**config.mk**
```make
export PLATFORM = ihp-sg13g2
export DESIGN_NAME = draw_command_sequencer
export DESIGN_NICKNAME = d
export VERILOG_FILES = /design/src/rtl/taiko_draw_pkg.sv /design/src/rtl/note_dwell_lut.sv /design/src/rtl/draw_command_sequencer.sv
export SDC_FILE = /design/constraint.sdc
export NUM_CORES = 1
export LEC_CHECK = 0
export BUFFER_PORTS_ARGS = -buffer_cell sg13g2_buf_2
export CAP_MARGIN = 20
export CORE_MARGIN = 20
export CORE_UTILIZATION = 56
export CTS_CLUSTER_SIZE = 8
export DETAILED_ROUTE_END_ITERATION = 8
export GPL_TIMING_DRIVEN = 0
export PLACE_DENSITY_LB_ADDON = 0.1
export SLEW_MARGIN = 0
export SYNTH_ARGS = -nofsm -noshare
export SYNTH_HDL_FRONTEND = slang
export SYNTH_SLANG_ARGS = --single-unit
```
**constraint.sdc**
```tcl
create_clock -name CLK -period 1.8 [get_ports CLK]
set_input_delay 0 -clock CLK [delete_from_list [all_inputs] [get_ports CLK]]
set_output_delay 0 -clock CLK [all_outputs]
set_load 0.05 [all_outputs]
```
**src/rtl/taiko_draw_pkg.sv**
```systemverilog
// Shared definitions for the frame draw path: command codes, note types,
// per-command dwell lengths and the sequencer state encoding.
package taiko_draw_pkg;

   localparam logic [4:0] CMD_BG        = 5'h01;
   localparam logic [4:0] CMD_NOTE_BASE = 5'h02;
   localparam logic [4:0] CMD_DIGIT1    = 5'h11;
   localparam logic [4:0] CMD_DIGIT2    = 5'h12;
   localparam logic [4:0] CMD_BG2       = 5'h13;
   localparam logic [4:0] CMD_CLEAR     = 5'h14;
   localparam logic [4:0] CMD_PLOT      = 5'h15;
   localparam logic [4:0] CMD_NOP       = 5'h16;
   localparam logic [4:0] CMD_LINE1     = 5'h17;
   localparam logic [4:0] CMD_LINE2     = 5'h18;
   localparam logic [4:0] CMD_LINE3     = 5'h19;

   localparam logic [2:0] NOTE_NONE = 3'd0;
   localparam logic [2:0] RED_S     = 3'd1;
   localparam logic [2:0] BLUE_S    = 3'd2;
   localparam logic [2:0] RED_B     = 3'd3;
   localparam logic [2:0] BLUE_B    = 3'd4;

   localparam logic [11:0] CLEAR_CYCLES = 12'd2268;
   localparam logic [11:0] STRIP_CYCLES = 12'd16;
   localparam logic [11:0] SMALL_CYCLES = 12'd81;
   localparam logic [11:0] BIG_CYCLES   = 12'd169;
   localparam logic [11:0] DIGIT_CYCLES = 12'd35;
   localparam logic [11:0] LINE_CYCLES  = 12'd16;

   localparam logic [3:0] LAST_NOTE_IDX  = 4'd15;
   localparam logic [3:0] LAST_FACE_IDX  = 4'd10;
   localparam logic [3:0] LAST_DIGIT_IDX = 4'd1;
   localparam logic [3:0] LAST_LINE_IDX  = 4'd2;

   typedef enum logic [2:0] {
      ST_IDLE,
      ST_CLEAR,
      ST_NOTE,
      ST_DIGIT,
      ST_LINE,
      ST_DONE
   } draw_state_t;

   // States whose command actually writes pixels.
   function automatic logic is_drawing(input draw_state_t st);
      return (st == ST_CLEAR) || (st == ST_NOTE) || (st == ST_DIGIT) || (st == ST_LINE);
   endfunction

endpackage

```
**src/rtl/note_dwell_lut.sv**
```systemverilog
// Pixel count of one note slot. Only slots 1..10 can hold a face; slots
// 11..15 are always drawn as a plain strip whatever their type.
module note_dwell_lut
   import taiko_draw_pkg::*;
(
   input  logic [3:0]  idx,
   input  logic [2:0]  note_type,
   output logic [11:0] dwell
);

   // Strip for empty/late slots, small face for the two small types, big otherwise.
   always_comb begin
      dwell = BIG_CYCLES;
      if (idx > LAST_FACE_IDX || note_type == NOTE_NONE) begin
         dwell = STRIP_CYCLES;
      end else if (note_type == RED_S || note_type == BLUE_S) begin
         dwell = SMALL_CYCLES;
      end
   end

endmodule

```
**src/rtl/draw_command_sequencer.sv**
```systemverilog
// Frame draw program: clear strip, 15 notes, 2 score digits, 3 drum lines.
//
// state | meaning
// IDLE  | NOP on the bus, waiting for frame_tick
// CLEAR | strip clear, CLEAR_CYCLES pixels
// NOTE  | note idx (1..15), dwell from the note type latched on entry
// DIGIT | score digit idx (0..1)
// LINE  | drum line idx (0..2)
// DONE  | single NOP cycle flagging frame_done
module draw_command_sequencer
   import taiko_draw_pkg::*;
(
   input  logic        CLK,
   input  logic        reset,
   input  logic        enable,
   input  logic        frame_tick,
   input  logic [44:0] note_types,
   output logic [4:0]  command,
   output logic        plot,
   output logic        busy,
   output logic        frame_done,
   output logic        overrun
);

   draw_state_t state_q, state_d;
   logic [3:0]  idx_q, idx_d;
   logic [11:0] cnt_q, cnt_d;
   logic [2:0]  type_q, type_d;
   logic [11:0] note_dwell;
   logic [11:0] dwell;
   logic        last_pixel;
   logic [2:0]  note_type_at [16];

   note_dwell_lut u_note_dwell_lut (
      .idx       (idx_q),
      .note_type (type_q),
      .dwell     (note_dwell)
   );

   // Unpack the 15 three-bit note types; slot 0 is unused padding.
   always_comb begin
      note_type_at[0] = NOTE_NONE;
      for (int n = 1; n < 16; n++) begin
         note_type_at[n] = note_types[3*n-3 +: 3];
      end
   end

   // Dwell of the command currently on the bus and its terminal-count compare.
   always_comb begin
      dwell = 12'd1;
      unique case (state_q)
         ST_CLEAR: dwell = CLEAR_CYCLES;
         ST_NOTE:  dwell = note_dwell;
         ST_DIGIT: dwell = DIGIT_CYCLES;
         ST_LINE:  dwell = LINE_CYCLES;
         default:  dwell = 12'd1;
      endcase
      last_pixel = (cnt_q == dwell - 12'd1);
   end

   // Next state; everything freezes while enable is low.
   always_comb begin
      state_d = state_q;
      idx_d   = idx_q;
      cnt_d   = cnt_q;
      type_d  = type_q;
      if (enable) begin
         unique case (state_q)
            ST_IDLE: begin
               if (frame_tick) begin
                  state_d = ST_CLEAR;
                  idx_d   = 4'd0;
                  cnt_d   = 12'd0;
               end
            end
            ST_CLEAR: begin
               if (last_pixel) begin
                  state_d = ST_NOTE;
                  idx_d   = 4'd1;
                  cnt_d   = 12'd0;
                  type_d  = note_type_at[1];
               end else begin
                  cnt_d = cnt_q + 12'd1;
               end
            end
            ST_NOTE: begin
               if (last_pixel) begin
                  cnt_d = 12'd0;
                  if (idx_q == LAST_NOTE_IDX) begin
                     state_d = ST_DIGIT;
                     idx_d   = 4'd0;
                  end else begin
                     idx_d  = idx_q + 4'd1;
                     type_d = note_type_at[idx_q + 4'd1];
                  end
               end else begin
                  cnt_d = cnt_q + 12'd1;
               end
            end
            ST_DIGIT: begin
               if (last_pixel) begin
                  cnt_d = 12'd0;
                  if (idx_q == LAST_DIGIT_IDX) begin
                     state_d = ST_LINE;
                     idx_d   = 4'd0;
                  end else begin
                     idx_d = idx_q + 4'd1;
                  end
               end else begin
                  cnt_d = cnt_q + 12'd1;
               end
            end
            ST_LINE: begin
               if (last_pixel) begin
                  cnt_d = 12'd0;
                  if (idx_q == LAST_LINE_IDX) begin
                     state_d = ST_DONE;
                     idx_d   = 4'd0;
                  end else begin
                     idx_d = idx_q + 4'd1;
                  end
               end else begin
                  cnt_d = cnt_q + 12'd1;
               end
            end
            ST_DONE: state_d = ST_IDLE;
            default: state_d = ST_IDLE;
         endcase
      end
   end

   // Command bus and status decoded from the held state.
   always_comb begin
      command    = CMD_NOP;
      busy       = (state_q != ST_IDLE);
      frame_done = (state_q == ST_DONE);
      unique case (state_q)
         ST_CLEAR: command = CMD_CLEAR;
         ST_NOTE:  command = CMD_NOTE_BASE + {1'b0, idx_q} - 5'd1;
         ST_DIGIT: command = (idx_q == 4'd0) ? CMD_DIGIT1 : CMD_DIGIT2;
         ST_LINE:  command = CMD_LINE1 + {1'b0, idx_q};
         default:  command = CMD_NOP;
      endcase
   end

   // Sequencer registers.
   always_ff @(posedge CLK or posedge reset) begin
      if (reset) begin
         state_q <= ST_IDLE;
         idx_q   <= 4'd0;
         cnt_q   <= 12'd0;
         type_q  <= NOTE_NONE;
      end else begin
         state_q <= state_d;
         idx_q   <= idx_d;
         cnt_q   <= cnt_d;
         type_q  <= type_d;
      end
   end

   // plot trails the command by one cycle to line up with the Processor's
   // registered pixel outputs; overrun latches any tick that lands mid-frame.
   always_ff @(posedge CLK or posedge reset) begin
      if (reset) begin
         plot    <= 1'b0;
         overrun <= 1'b0;
      end else begin
         plot    <= enable && is_drawing(state_q);
         overrun <= overrun || (frame_tick && busy);
      end
   end

endmodule

```
Word-level counts from Yosys, hierarchy flattened --
Index checks and enable logic that the tools add are counted.
Storage, ports and cells: register bits 24, input port bits 49, output and inout bits 9, logic and storage cells 88
Cells by class: add/sub/neg operators 6, $lt $le $gt $ge 2, equality and inequality tests 20, multiplexer cells 33, bitwise operators 1, reductions and logical operators 20
Operators with widths (count):
- 12-bit one-hot mux with 4 select lines | 1
- 3-bit two-way mux | 13
- 12-bit two-way mux | 3
- 4-bit two-way mux | 8
- 12-bit one-hot mux with 2 select lines | 1
- 4-bit one-hot mux with 5 select lines | 1
- 5-bit one-hot mux with 4 select lines | 1
- 2-bit != test, second input constant | 9
- 3-bit one-hot mux with 5 select lines | 1
- 12-bit by 1-bit adder with 12-bit output, second input constant | 1
- 3-bit binary-select mux with 4-bit select | 1
- 12-bit equality test | 1
- 12-bit by 1-bit subtractor with 12-bit output, second input constant | 1
- 3-bit by 2-bit equality test with 1-bit output, second input constant | 3
- 9-bit AND reduction | 1
- 8-bit two-way mux | 1
- 7-bit AND reduction | 1
- 3-bit by 1-bit equality test with 1-bit output, second input constant | 2
- 3-bit equality test, second input constant | 2
- 3-bit logical NOT | 2
- 1-bit logical OR | 6
- 3-bit one-hot mux with 2 select lines | 1
- 2-bit by 4-bit adder with 5-bit output, first input constant | 1
- 5-bit by 4-bit adder with 5-bit output, first input constant | 1
- 17 further kinds | 19

Depth between registers and ports, before layout --
Gate-level depths: netlist of run 1.
depth after elaboration 9, depth in mapped cells 10, gate-level depth less buffers 7

By module --
From an unflattened synthesis of run 1, not the netlist that was laid out.
Unflattened totals: cells, all modules 379, area, all modules 4969.2 um^2
Modules (own cells, without submodules):
- draw_command_sequencer | instances 1, cells an instance 361, area each 4809.6 um^2, sequential area each 1175.7 um^2
- note_dwell_lut | instances 1, cells an instance 18, area each 159.7 um^2, sequential area each 0.0 um^2

Worst setup path before layout of run 1 --
No wires, ideal clock.
path kind register to register, start register idx_q[1], end register type_q[2], library setup time 118 ps, arrival time 1521 ps, required time 1682 ps, slack 160 ps, stages on the path, launching flop included 10, path buffers 2, period minus slack after synthesis 1640 ps, cells stage by stage dfrbpq_1 -> buf_8 -> a21o_2 -> a221oi_1 -> nand3b_1 -> and4_1 -> and4_1 -> buf_8 -> nand4_1 -> mux2_1
Between the ends: word-level cells in the longest chain between the ends 8, elaborated cells on any way between the ends 19, classes of those cells add/sub: 2; order compare: 1; eq/ne: 5; mux: 8; bitwise: 1; reduce/logical: 2
Ends and longest elaborated chain:
- start, declared | RTL line draw_command_sequencer.sv:26 | logic [3:0] idx_q, idx_d;
- start signal, assigned | RTL line draw_command_sequencer.sv:155 | idx_q <= idx_d;
- 4-bit greater-than comparator / 4-bit by 1-bit adder with 4-bit output (equally long branches) | RTL line note_dwell_lut.sv:14, draw_command_sequencer.sv:94
- 1-bit logical OR / 4-bit inverter with 5-bit output (equally long branches) | RTL line note_dwell_lut.sv:14, draw_command_sequencer.sv:94
- 12-bit two-way mux / 3-bit binary-select mux with 4-bit select (equally long branches) | RTL line note_dwell_lut.sv:14, draw_command_sequencer.sv:94
- 12-bit one-hot mux with 4 select lines / 3-bit two-way mux (equally long branches) | RTL line draw_command_sequencer.sv:51, draw_command_sequencer.sv:94
- 12-bit by 1-bit subtractor with 12-bit output / 3-bit two-way mux (equally long branches) | RTL line draw_command_sequencer.sv:58, draw_command_sequencer.sv:94
- 12-bit equality test / 3-bit two-way mux (equally long branches) | RTL line draw_command_sequencer.sv:58, draw_command_sequencer.sv:89
- 2-bit != test (no line) / 3-bit two-way mux (equally long branches)
- 5-bit AND reduction (no line) / 3-bit one-hot mux with 2 select lines (equally long branches)
- end signal, assigned | RTL line draw_command_sequencer.sv:157 | type_q <= type_d;
- end, declared | RTL line draw_command_sequencer.sv:28 | logic [2:0] type_q, type_d;
Parallel ways exist; a longest one is shown, timed or not. The select of a mux whose other input is x is not followed. A chain may end at the register's enable or synchronous reset.

Final worst setup path of run 1 --
start register idx_q[0], end register type_q[2]
Same word-level chain as after synthesis.

==> results.cfg, run 1 <==
[status]
status = complete, no violations

[floorplanning]
rows = 21
die_x_um = 125.7
tapCellCount = 0
initial_utilization_pct = 60.70
design.die.area_um2 = 15810
core_um2 = 6782
die-height_um = 125.7
pin_count = 58

[clock_network]
numCtsBuffers = 5
clk_transition_reported_paths_ps = 50
clock_tree.buffer_depth = 2
clk-insertion-delay-late_ps = 200
tritoncts_clock_tree = done
clock_sinks = 24
cts.root.buffer_cell = sg13g2_buf_4
h-tree-depth = 2

[synth]
synth_top_area_cell = sg13g2_dfrbpq_1
synth_area_leaders = sg13g2_dfrbpq_1 (29%), sg13g2_mux4_1 (7.4%), sg13g2_o21ai_1 (5.7%)
synth_commonest_cells = sg13g2_nor2_1 (29), sg13g2_o21ai_1 (26), sg13g2_dfrbpq_1 (24)
top_area_cell_type_share_of_the_netlist_area_pct = 28.56
yosysWarningCount = 1
post-synth-top-count-cell = sg13g2_nor2_1
syn_area_um2 = 4117
synth.yosys.seq_area_share_pct = 28.56
synth_top_flop_cell = sg13g2_dfrbpq_1
postSynthCellCount = 298
ys_types = 33
avgSynthCellArea_um2 = 13.82
ys_ff_latch = 24
syn_nets = 347

[drt]
wl_metal3_um = 4571
drtPass1Iterations = 4
route.antenna.remaining_nets = 0
detailed_route_drc_error_count = 0
routedWlPerCell_um = 27.73
num_vias = 2754
detail_route.vias_per_cell = 6.783
metal4RoutedLength_um = 810
wl_um = 11260
detailedRoute.firstIterationViolations = 250
drt-metal2-wl_um = 5820

[timing]
timing.final.crit_share_pct = 98.62
slew_headroom_pct = 88.21
rsz0062_at_grt = true
finalSetupViolations = 0
fanout_violations = 0
timing.final.crit_period_ps = 1775
maxSlewViolCount = 0
layout_setup_ws_ps = 24.85
final-hold-violation-count = 0
worst_pin_slew_ps = 295.6
timing.clock.skew_ps = 10.67
timing.fmax_mhz = 563.3

[cells_and_area]
layout.cells.non_filler = 406
antennaDiodeCount = 0
layout-drive-gt1-share_pct = 25.12
fin_area_um2 = 5242
area_growth_from_synthesis_to_final_layout_pct = 27.32
final_nets = 457

[worst_setup_path]
crit_end_element = flop
reg2reg_setup_slack_ps = 20
critical_path_maximum_fanout = 5
crit_type = flop to flop
worstPathRequired_ps = 1870
worst_r2r_path_depth = 13
r2r_end = type_q[2]$_DFFE_PP0P_
worstPathArrival_ps = 1850
rr_startpoint = idx_q[0]$_DFFE_PP0P_
crit_path_start = idx_q[0]$_DFFE_PP0P_
crit_path_start_kind = flop

[placed_design]
preCtsSetupSlack_ps = -467.4
dp_cells = 376
place.port_buffers = 57
place_area_um2 = 4786
weighted_congestion_at_the_end_of_routability_driven_global_placement = 0.4956
detailedPlacementHpwl_um = 8478

[global_route]
grt_antenna_before_repair = 0
grt_max_degree = 9
globalRouteTotalUtil_pct = 9.315
grt_pass1_wl_um = 16750
first_global_vias = 2533
grt_overflow_total = 0

[job]
drv.max_cap_violation_count = 0

[power]
powerDensity_nw_per_um2 = 261.0
cellLeakagePower_nw = 128.5
power.ir.vdd_worst_uv = 4688

[min_path]
worst_hold_path_type = input pin to async pin
[metrics by stage]
stage | total power, W | hold slack (ps) | TNS (ps) | util (%)
finish | 0.001368 | 69.47 | 0 | 77.29
floorplan | 0.001033 | 90.47 | 0 | -
global placement | 0.001105 | 200.1 | -448.6 | 68.33
global route | 0.001414 | 71.78 | -46.12 | 77.29
CTS | 0.001345 | 0.7885 | -2.965 | 73.84
detailed placement | 0.001122 | 203.0 | -5334 | 70.57
[registers in the layout, indices dropped and copies added (netlist names)]
| signal | flops |
|---|---|
| cnt_q | 12 |
| idx_q | 4 |
| state_q | 3 |
| type_q | 3 |
| overrun | 1 |
| plot | 1 |
[cell usage in the layout, fill, tap and decap left out, drive strengths merged]
cell           n
nand2b         9
and2           7
nand3b         2
or2            7
mux2          12
inv           14
a21o           7
o21ai         26
nand3         13
nor2b         14
nor2          29
and4           4
xor2           5
a21oi         19
xnor2          4
or3            3
nand2         21
or4            1
dlygate4sd3    2
buf          127
mux4           8
a22oi         14
nor3           8
and3           4
a221oi         8
nor4           8
nand4          6
dfrbpq        24
[critical path: stages (launching register included)]
cell and delay (ps):
sg13g2_dfrbpq_2 200, sg13g2_buf_8 70, sg13g2_a21o_2 140, sg13g2_buf_8 80
sg13g2_buf_1 100, sg13g2_a21oi_1 130, sg13g2_nor3_1 70, sg13g2_nor4_2 160
sg13g2_and4_1 200, sg13g2_buf_8 90, sg13g2_buf_16 70, sg13g2_nand4_1 90
sg13g2_buf_4 110, sg13g2_mux2_1 130
[routing by layer]
| metal | GRT usage (%) | part of all wire [%] | vias up |
|---|---|---|---|
| Metal3 | 13.92 | 41 | 178 |
| Metal2 | 24.46 | 52 | 1234 |
| Metal5 | 0 | 0.49 | - |
| Metal1 | - | - | 1330 |
| Metal4 | 0.2687 | 7.2 | 12 |
[cells by family (layout without fill, tap and decap cells)]
logic type	Yosys count	count (layout)	share of synthesized area [%]
xor+xnor	9	9	3.174
mux	20	20	12.69
flops	24	24	28.56
simple gates	136	136	30.06
buf+inv	35	143	6.876
compound gates	74	74	18.63
[final cells by class]
| class | count | area [um2] |
|---|---|---|
| plain buffers | 21 | 215.9 |
| multi-input cells | 239 | 2703 |
| inverters | 14 | 79.83 |
| repair buffers | 103 | 992.5 |
| flip-flops and latches | 24 | 1178 |
| fillers | 320 | 1540 |
| clock buffers | 5 | 72.58 |
[report_power, final]
group | internal [W] | switching, W | total (W)
clock | 0.000103 | 0.000121 | 0.000224
combinational | 0.000155 | 0.000140 | 0.000295
sequential | 0.000795 | 0.0000542 | 0.000849
[how the worst max path moves through the flow]
stage / slack, ps / cells after the start / end
2_1_floorplan: 160 / 9 / type_q[2]$_DFFE_PP0P_
3_3_place_gp: -120 / 9 / type_q[0]$_DFFE_PP0P_
3_5_place_dp: -470 / 12 / type_q[2]$_DFFE_PP0P_
4_1_cts: -3 / 13 / type_q[2]$_DFFE_PP0P_
5_1_grt: -20 / 12 / type_q[2]$_DFFE_PP0P_
6_report: 20 / 13 / type_q[2]$_DFFE_PP0P_
[repair_timing]
item / CTS / global route
endpoints found under the setup margin: 23 / 20
hold buffers: 0 / 2
endpoints found under the hold margin: 0 / 2
pin swaps: 8 / 9
resized for setup: 16 / 18
setup buffers: 11 / 12
Note: power is estimated with default switching activity, not from simulation.
==> run 2, diff against run 1 <==
--- a/config.mk
+++ b/config.mk
@@ -5,10 +5,11 @@
 export SDC_FILE = /design/constraint.sdc
 export NUM_CORES = 1
 export LEC_CHECK = 0
+export ABC_AREA = 1
 export BUFFER_PORTS_ARGS = -buffer_cell sg13g2_buf_2
 export CAP_MARGIN = 20
 export CORE_MARGIN = 20
-export CORE_UTILIZATION = 56
+export CORE_UTILIZATION = 55
 export CTS_CLUSTER_SIZE = 8
 export DETAILED_ROUTE_END_ITERATION = 8
 export GPL_TIMING_DRIVEN = 0
==> results.cfg, run 2 <==
[status]
status = complete, no violations

[drt]
drt-metal2-wl_um = 4314
detailedRoute.firstIterationViolations = 166
detail_route.vias_per_cell = 5.850
detailed_route_drc_error_count = 0
route.antenna.remaining_nets = 0
wl_metal3_um = 3654
wl_um = 8264
metal4RoutedLength_um = 296
num_vias = 2217
drtPass1Iterations = 4
routedWlPerCell_um = 21.80

[cells_and_area]
biggestRegsByFlops = cnt_q (12), idx_q (4)
antennaDiodeCount = 0
registers.top_by_ff_count = cnt_q
layout.cells.most_common_list = sg13g2_nand2_1 (74), sg13g2_buf_2 (57), sg13g2_nor2_1 (37), sg13g2_nand3_1 (37), sg13g2_inv_1 (30)
layout-drive-gt1-share_pct = 23.48
area_growth_from_synthesis_to_final_layout_pct = 21.84
largest_register_ff_count = 12
final.fill_count = 318
final_nets = 430
layout.cells.non_filler = 379
fin_area_um2 = 4251
mostFrequentLayoutCell = sg13g2_nand2_1

[synth]
postSynthCellCount = 301
ys_ff_latch = 24
synth.area.mux_share_pct = 0
synthSimpleGateAreaFrac_pct = 44.83
main_combinational_cell_family_by_area_after_synthesis = simple AND/OR/NAND/NOR gates
syn_area_um2 = 3489
syn_nets = 350
synth_top_flop_cell = sg13g2_dfrbpq_1
synth_commonest_cells = sg13g2_nand2_1 (75), sg13g2_nand3_1 (37), sg13g2_nor2_1 (37)
post-synth-top-count-cell = sg13g2_nand2_1
synthXorXnorAreaFrac_pct = 2.080
fraction_of_the_mapped_netlist_area_in_compound_gates_pct = 12.83
top_area_cell_type_share_of_the_netlist_area_pct = 33.70
synth_area_leaders = sg13g2_dfrbpq_1 (34%), sg13g2_nand2_1 (16%), sg13g2_nand3_1 (9.6%)
avgSynthCellArea_um2 = 11.59
yosysWarningCount = 1
synth.yosys.seq_area_share_pct = 33.70
ys_types = 24
synth_top_area_cell = sg13g2_dfrbpq_1

[floorplanning]
core_um2 = 5988
tapCellCount = 0
pin_count = 58
design.die.area_um2 = 14310
initial_utilization_pct = 58.27
die-height_um = 119.6
rows = 20
die_x_um = 119.6

[placed_design]
place_area_um2 = 4064
dp_cells = 366
place.port_buffers = 57
detailedPlacementHpwl_um = 6791
weighted_congestion_at_the_end_of_routability_driven_global_placement = 0.5215

[timing]
slew_headroom_pct = 87.20
timing.final.crit_share_pct = 92.97
finalSetupViolations = 0
maxSlewViolCount = 0
final-hold-violation-count = 0
fanout_violations = 0
timing.clock.skew_ps = 6.996
timing.fmax_mhz = 597.6
timing.final.crit_period_ps = 1673
worst_pin_slew_ps = 321.0
worst_hold_slack_ps = 12.80

[power]
p_sw_w = 0.001113
pwr-share-comb_pct = 54.2
seq_power_share_pct = 37.2
power_switching_share_pct = 42.99
clockPowerShare_pct = 8.6
powerDensity_nw_per_um2 = 609.1
power.ir.vdd_worst_uv = 9241
p_int_w = 0.001476
cellLeakagePower_nw = 128.7

[global_route]
grt_pass1_wl_um = 12800
first_global_vias = 2073
globalRouteTotalUtil_pct = 8.100
grt_antenna_before_repair = 0
grt_max_degree = 9
grt_overflow_total = 0

[worst_setup_path]
worstPathArrival_ps = 1760
critPathSlowestCell = sg13g2_dfrbpq_2
critical_path.n_buffers_inverters = 4
crit_path_frequent_cell = sg13g2_nand2_1
cp_top_family = simple AND/OR/NAND/NOR gates
worstPathRequired_ps = 1890
crit_type = flop to flop
crit_end_element = flop
worstPathCellList = inv_4 > nand2_2 > nor2_2 > buf_8 > inv_2 > nor3_1 > nor2_1 > nand2_1 > nand2_1 > nand2_1 > nand2_1 > nor2b_1 > nand2_2 > nand2_2 > nand2_2 > buf_1 > nand2_1 > nand2_1
critical_path_maximum_fanout = 8
worst_path_largest_cell_delay_ps = 220
crit_path_start_kind = flop

[clock_network]
clock_sinks = 24
cts.root.buffer_cell = sg13g2_buf_4
numCtsBuffers = 5
tritoncts_clock_tree = done
h-tree-depth = 2
clk_transition_reported_paths_ps = 50
clk-insertion-delay-late_ps = 200
clock_tree.buffer_depth = 2

[job]
drv.max_cap_violation_count = 0

[min_path]
worst_hold_path_type = input pin to flop
-- run 2: cell types whose count changed after synthesis, moves of 10 or more --
cell	change
sg13g2_nand3_1	+24
sg13g2_mux2_1	-12
sg13g2_nor2b_1	-11
sg13g2_buf_1	-10
sg13g2_o21ai_1	-13
sg13g2_inv_1	+16
sg13g2_nand2_1	+54
-- run 2: cell type report --
| type | count | area (um2) | share of cell area, % |
|---|---|---|---|
| clock buffer | 5 | 72.58 | 1.707 |
| multi-input combinational | 239 | 2088 | 49.12 |
| buffer | 3 | 21.77 | 0.5122 |
| sequential | 24 | 1181 | 27.78 |
| inverter | 35 | 206.8 | 4.866 |
| timing repair buffer | 73 | 680.4 | 16.01 |
-- run 2: power groups by stage --
stage | combinational (W) | sequential, W | clock (W)
2_1_floorplan | 0.000969 | 0.000966 | 0
3_3_place_gp | 0.00129 | 0.000966 | 0
3_5_place_dp | 0.00133 | 0.000968 | 0
4_1_cts | 0.00134 | 0.000958 | 0.000228
5_1_grt | 0.00155 | 0.000974 | 0.000245
6_report | 0.00140 | 0.000964 | 0.000222
-- run 2: repair_timing --
action | in CTS | in global routing
endpoints found under the setup margin | 1 | 18
gates resized for setup | 0 | 7
pin swaps | 1 | 1
hold endpoints to repair | 0 | 1
hold buffers | 0 | 1
setup buffers | 1 | 6
-- run 2: kinds of logic after synthesis --
kind of cell / after synthesis
simple gates: 189
xor+xnor: 5
buf+inv: 38
compound gates: 45
flops: 24
-- run 2: through the flow --
| step | setup TNS, ps | setup slack, ps | power, W | utilization, % |
|---|---|---|---|---|
| finish | 0 | 126.6 | 0.002589 | 71.00 |
| global route | -24.11 | -8.157 | 0.002767 | 71.00 |
| CTS | 0 | 0.8578 | 0.002522 | 69.33 |
| detailed placement | 0 | 1.029 | 0.002296 | 67.88 |
| global placement | 0 | 56.82 | 0.002253 | 66.91 |
| floorplan | 0 | 374.4 | 0.001935 | - |
-- run 2: metal layers --
layer	global-route usage, %	part of all wire (%)
Metal5	0	0
Metal4	0	3.6
Metal3	12.55	44
Metal2	20.92	52
-- run 2: worst reg2reg max path: cells and delay by family, from the launching register on --
kind,cells,stage delay (ps)
and+or+nand+nor,14,1030
DFF,1,220
buffers and inverters,4,320
-- run 2: worst paths after layout --
kind                                        start                      to  slack (ps)  cells past startpoint
setup / recovery           state_q[2]$_DFFE_PP0P_    idx_q[3]$_DFFE_PP0P_         130                     18
hold / removal                             enable          plot$_DFF_PP0_          10                      3
setup reg to reg           state_q[2]$_DFFE_PP0P_    idx_q[3]$_DFFE_PP0P_         130                     18
hold reg to reg                 overrun$_DFF_PP0_       overrun$_DFF_PP0_         300                      1
max in group asynchronous                   reset          plot$_DFF_PP0_        1110                      5
min in group asynchronous                   reset  state_q[1]$_DFFE_PP0P_         240                      3
==> run 3, diff against run 2 <==
==> constraint.sdc (replaced) <==
create_clock -name CLK -period 1.7 [get_ports CLK]
set_input_delay 0 -clock CLK [delete_from_list [all_inputs] [get_ports CLK]]
set_output_delay 0 -clock CLK [all_outputs]
set_load 0.05 [all_outputs]
==> results.cfg, run 3 (same netlist as run 2, synthesis figures left out) <==
[cells_and_area]
registers.top_by_ff_count = cnt_q
layout.cells.non_filler = 389
antennaDiodeCount = 0
largest_register_ff_count = 12
layout-drive-gt1-share_pct = 24.42
mostFrequentLayoutCell = sg13g2_nand2_1
area_growth_from_synthesis_to_final_layout_pct = 24.39
utilization_pct = 72.48
layout.cells.most_common_list = sg13g2_nand2_1 (73), sg13g2_buf_2 (57), sg13g2_nand3_1 (37)
final_nets = 440
biggestRegsByFlops = cnt_q (12), idx_q (4)

[placed_design]
weighted_congestion_at_the_end_of_routability_driven_global_placement = 0.5215
detailedPlacementHpwl_um = 6791
dp_cells = 366
place.port_buffers = 57

[power]
cellLeakagePower_nw = 123.7
powerDensity_nw_per_um2 = 645.7
power.ir.vdd_worst_uv = 8504

[global_route]
first_global_vias = 2081
grt_pass1_wl_um = 12870
grt_antenna_before_repair = 0
globalRouteTotalUtil_pct = 8.144
grt_overflow_total = 0
grt_max_degree = 9

[drt]
highest_layer = Metal4
drt-metal2-wl_um = 4482
detailed_route_drc_error_count = 0
detailedRoute.firstIterationViolations = 144
metal4RoutedLength_um = 366
drtPass1Iterations = 4
routedWlPerCell_um = 22.03
route.antenna.remaining_nets = 0
wl_metal3_um = 3722
num_vias = 2292
detail_route.vias_per_cell = 5.892
wl_um = 8570

[job]
drv.max_cap_violation_count = 0

[min_path]
worst_hold_path_type = input pin to flop

[worst_setup_path]
critical_path_maximum_fanout = 5
crit_type = flop to flop
worstPathRequired_ps = 1790
crit_end_element = flop
reg2reg_setup_slack_ps = 70
crit_path_start_kind = flop
worstPathArrival_ps = 1720

[floorplanning]
die-height_um = 119.6
initial_utilization_pct = 58.27
core_um2 = 5988
rows = 20
tapCellCount = 0
design.die.area_um2 = 14310
die_x_um = 119.6
pin_count = 58

[timing]
timing.final.crit_share_pct = 96.05
slew_headroom_pct = 86.79
timing.clock.skew_ps = 7.179
timing.fmax_mhz = 612.4
final-hold-violation-count = 0
worst_pin_slew_ps = 331.1
timing.final.crit_period_ps = 1633
finalSetupViolations = 0
maxSlewViolCount = 0
fanout_violations = 0

[status]
status = complete, no violations

[clock_network]
clk-insertion-delay-late_ps = 200
h-tree-depth = 2
clock_tree.buffer_depth = 2
tritoncts_clock_tree = done
clk_transition_reported_paths_ps = 50
cts.root.buffer_cell = sg13g2_buf_4
numCtsBuffers = 5
clock_sinks = 24
## run 3: stage by stage
step	cell area, um2	setup TNS (ps)	power, W	hold slack, ps	setup WS, ps
6_report	4340	0	0.002802	11.67	67.17
5_1_grt	4340	-347.3	0.002993	39.36	-64.64
4_1_cts	4173	0	0.002687	1.182	3.149
3_5_place_dp	4064	-880.3	0.002431	213.8	-98.97
3_3_place_gp	4006	-372.7	0.002386	204.3	-43.18
2_1_floorplan	3489	0	0.002049	109.0	274.4
## run 3: cell type report
| class | instances | area [um2] |
|---|---|---|
| timing repair buffer | 83 | 745.7 |
| inverter | 35 | 210.5 |
| clock buffer | 5 | 72.58 |
| buffer | 3 | 21.77 |
| sequential | 24 | 1183 |
| fill | 314 | 1647 |
| multi-input combinational | 239 | 2107 |
## run 3: power breakdown
group / switching, W / total, W / internal (W)
clock network: 0.000128 / 0.000237 / 0.000109
logic: 0.00101 / 0.00155 / 0.000538
registers: 0.0000741 / 0.00102 / 0.000943
total: 0.00121 / 0.00280 / 0.00159
## run 3: worst paths after layout
path | from | end | depth (start not counted)
max | state_q[0]$_DFFE_PP0P_ | idx_q[3]$_DFFE_PP0P_ | 17
min | enable | plot$_DFF_PP0_ | 3
max reg2reg | state_q[0]$_DFFE_PP0P_ | idx_q[3]$_DFFE_PP0P_ | 17
min reg2reg | overrun$_DFF_PP0_ | overrun$_DFF_PP0_ | 1
max in group asynchronous | reset | plot$_DFF_PP0_ | 5
min in group asynchronous | reset | idx_q[2]$_DFFE_PP0P_ | 3
## run 3: per-layer routing
layer,vias up,global-route usage [%]
Metal1,1201,-
Metal5,-,0
Metal2,1022,21.05
Metal3,69,12.60
Metal4,0,0
## run 3: critical path: stages, from the launching register on
cell and delay, ps:
sg13g2_dfrbpq_2 210, sg13g2_nor2_2 90, sg13g2_nand2_2 100, sg13g2_nand2_2 70
sg13g2_nor2b_2 60, sg13g2_nor2b_2 120, sg13g2_nand2_2 100, sg13g2_nand2_1 50
sg13g2_nand2_1 50, sg13g2_nor2_1 60, sg13g2_nand2_1 60, sg13g2_nor2_1 90
sg13g2_nand2_2 110, sg13g2_nand2_2 80, sg13g2_nand2_2 110, sg13g2_buf_1 100
sg13g2_nand2_1 40, sg13g2_nand2_1 40
## run 3: what timing repair did
| item | CTS | global route |
|---|---|---|
| setup buffers | 3 | 14 |
| gates resized for setup | 2 | 12 |
| pin swaps | 2 | 6 |
| hold endpoints to repair | 0 | 1 |
| hold buffers | 0 | 1 |
| endpoints found under the setup margin | 18 | 20 |
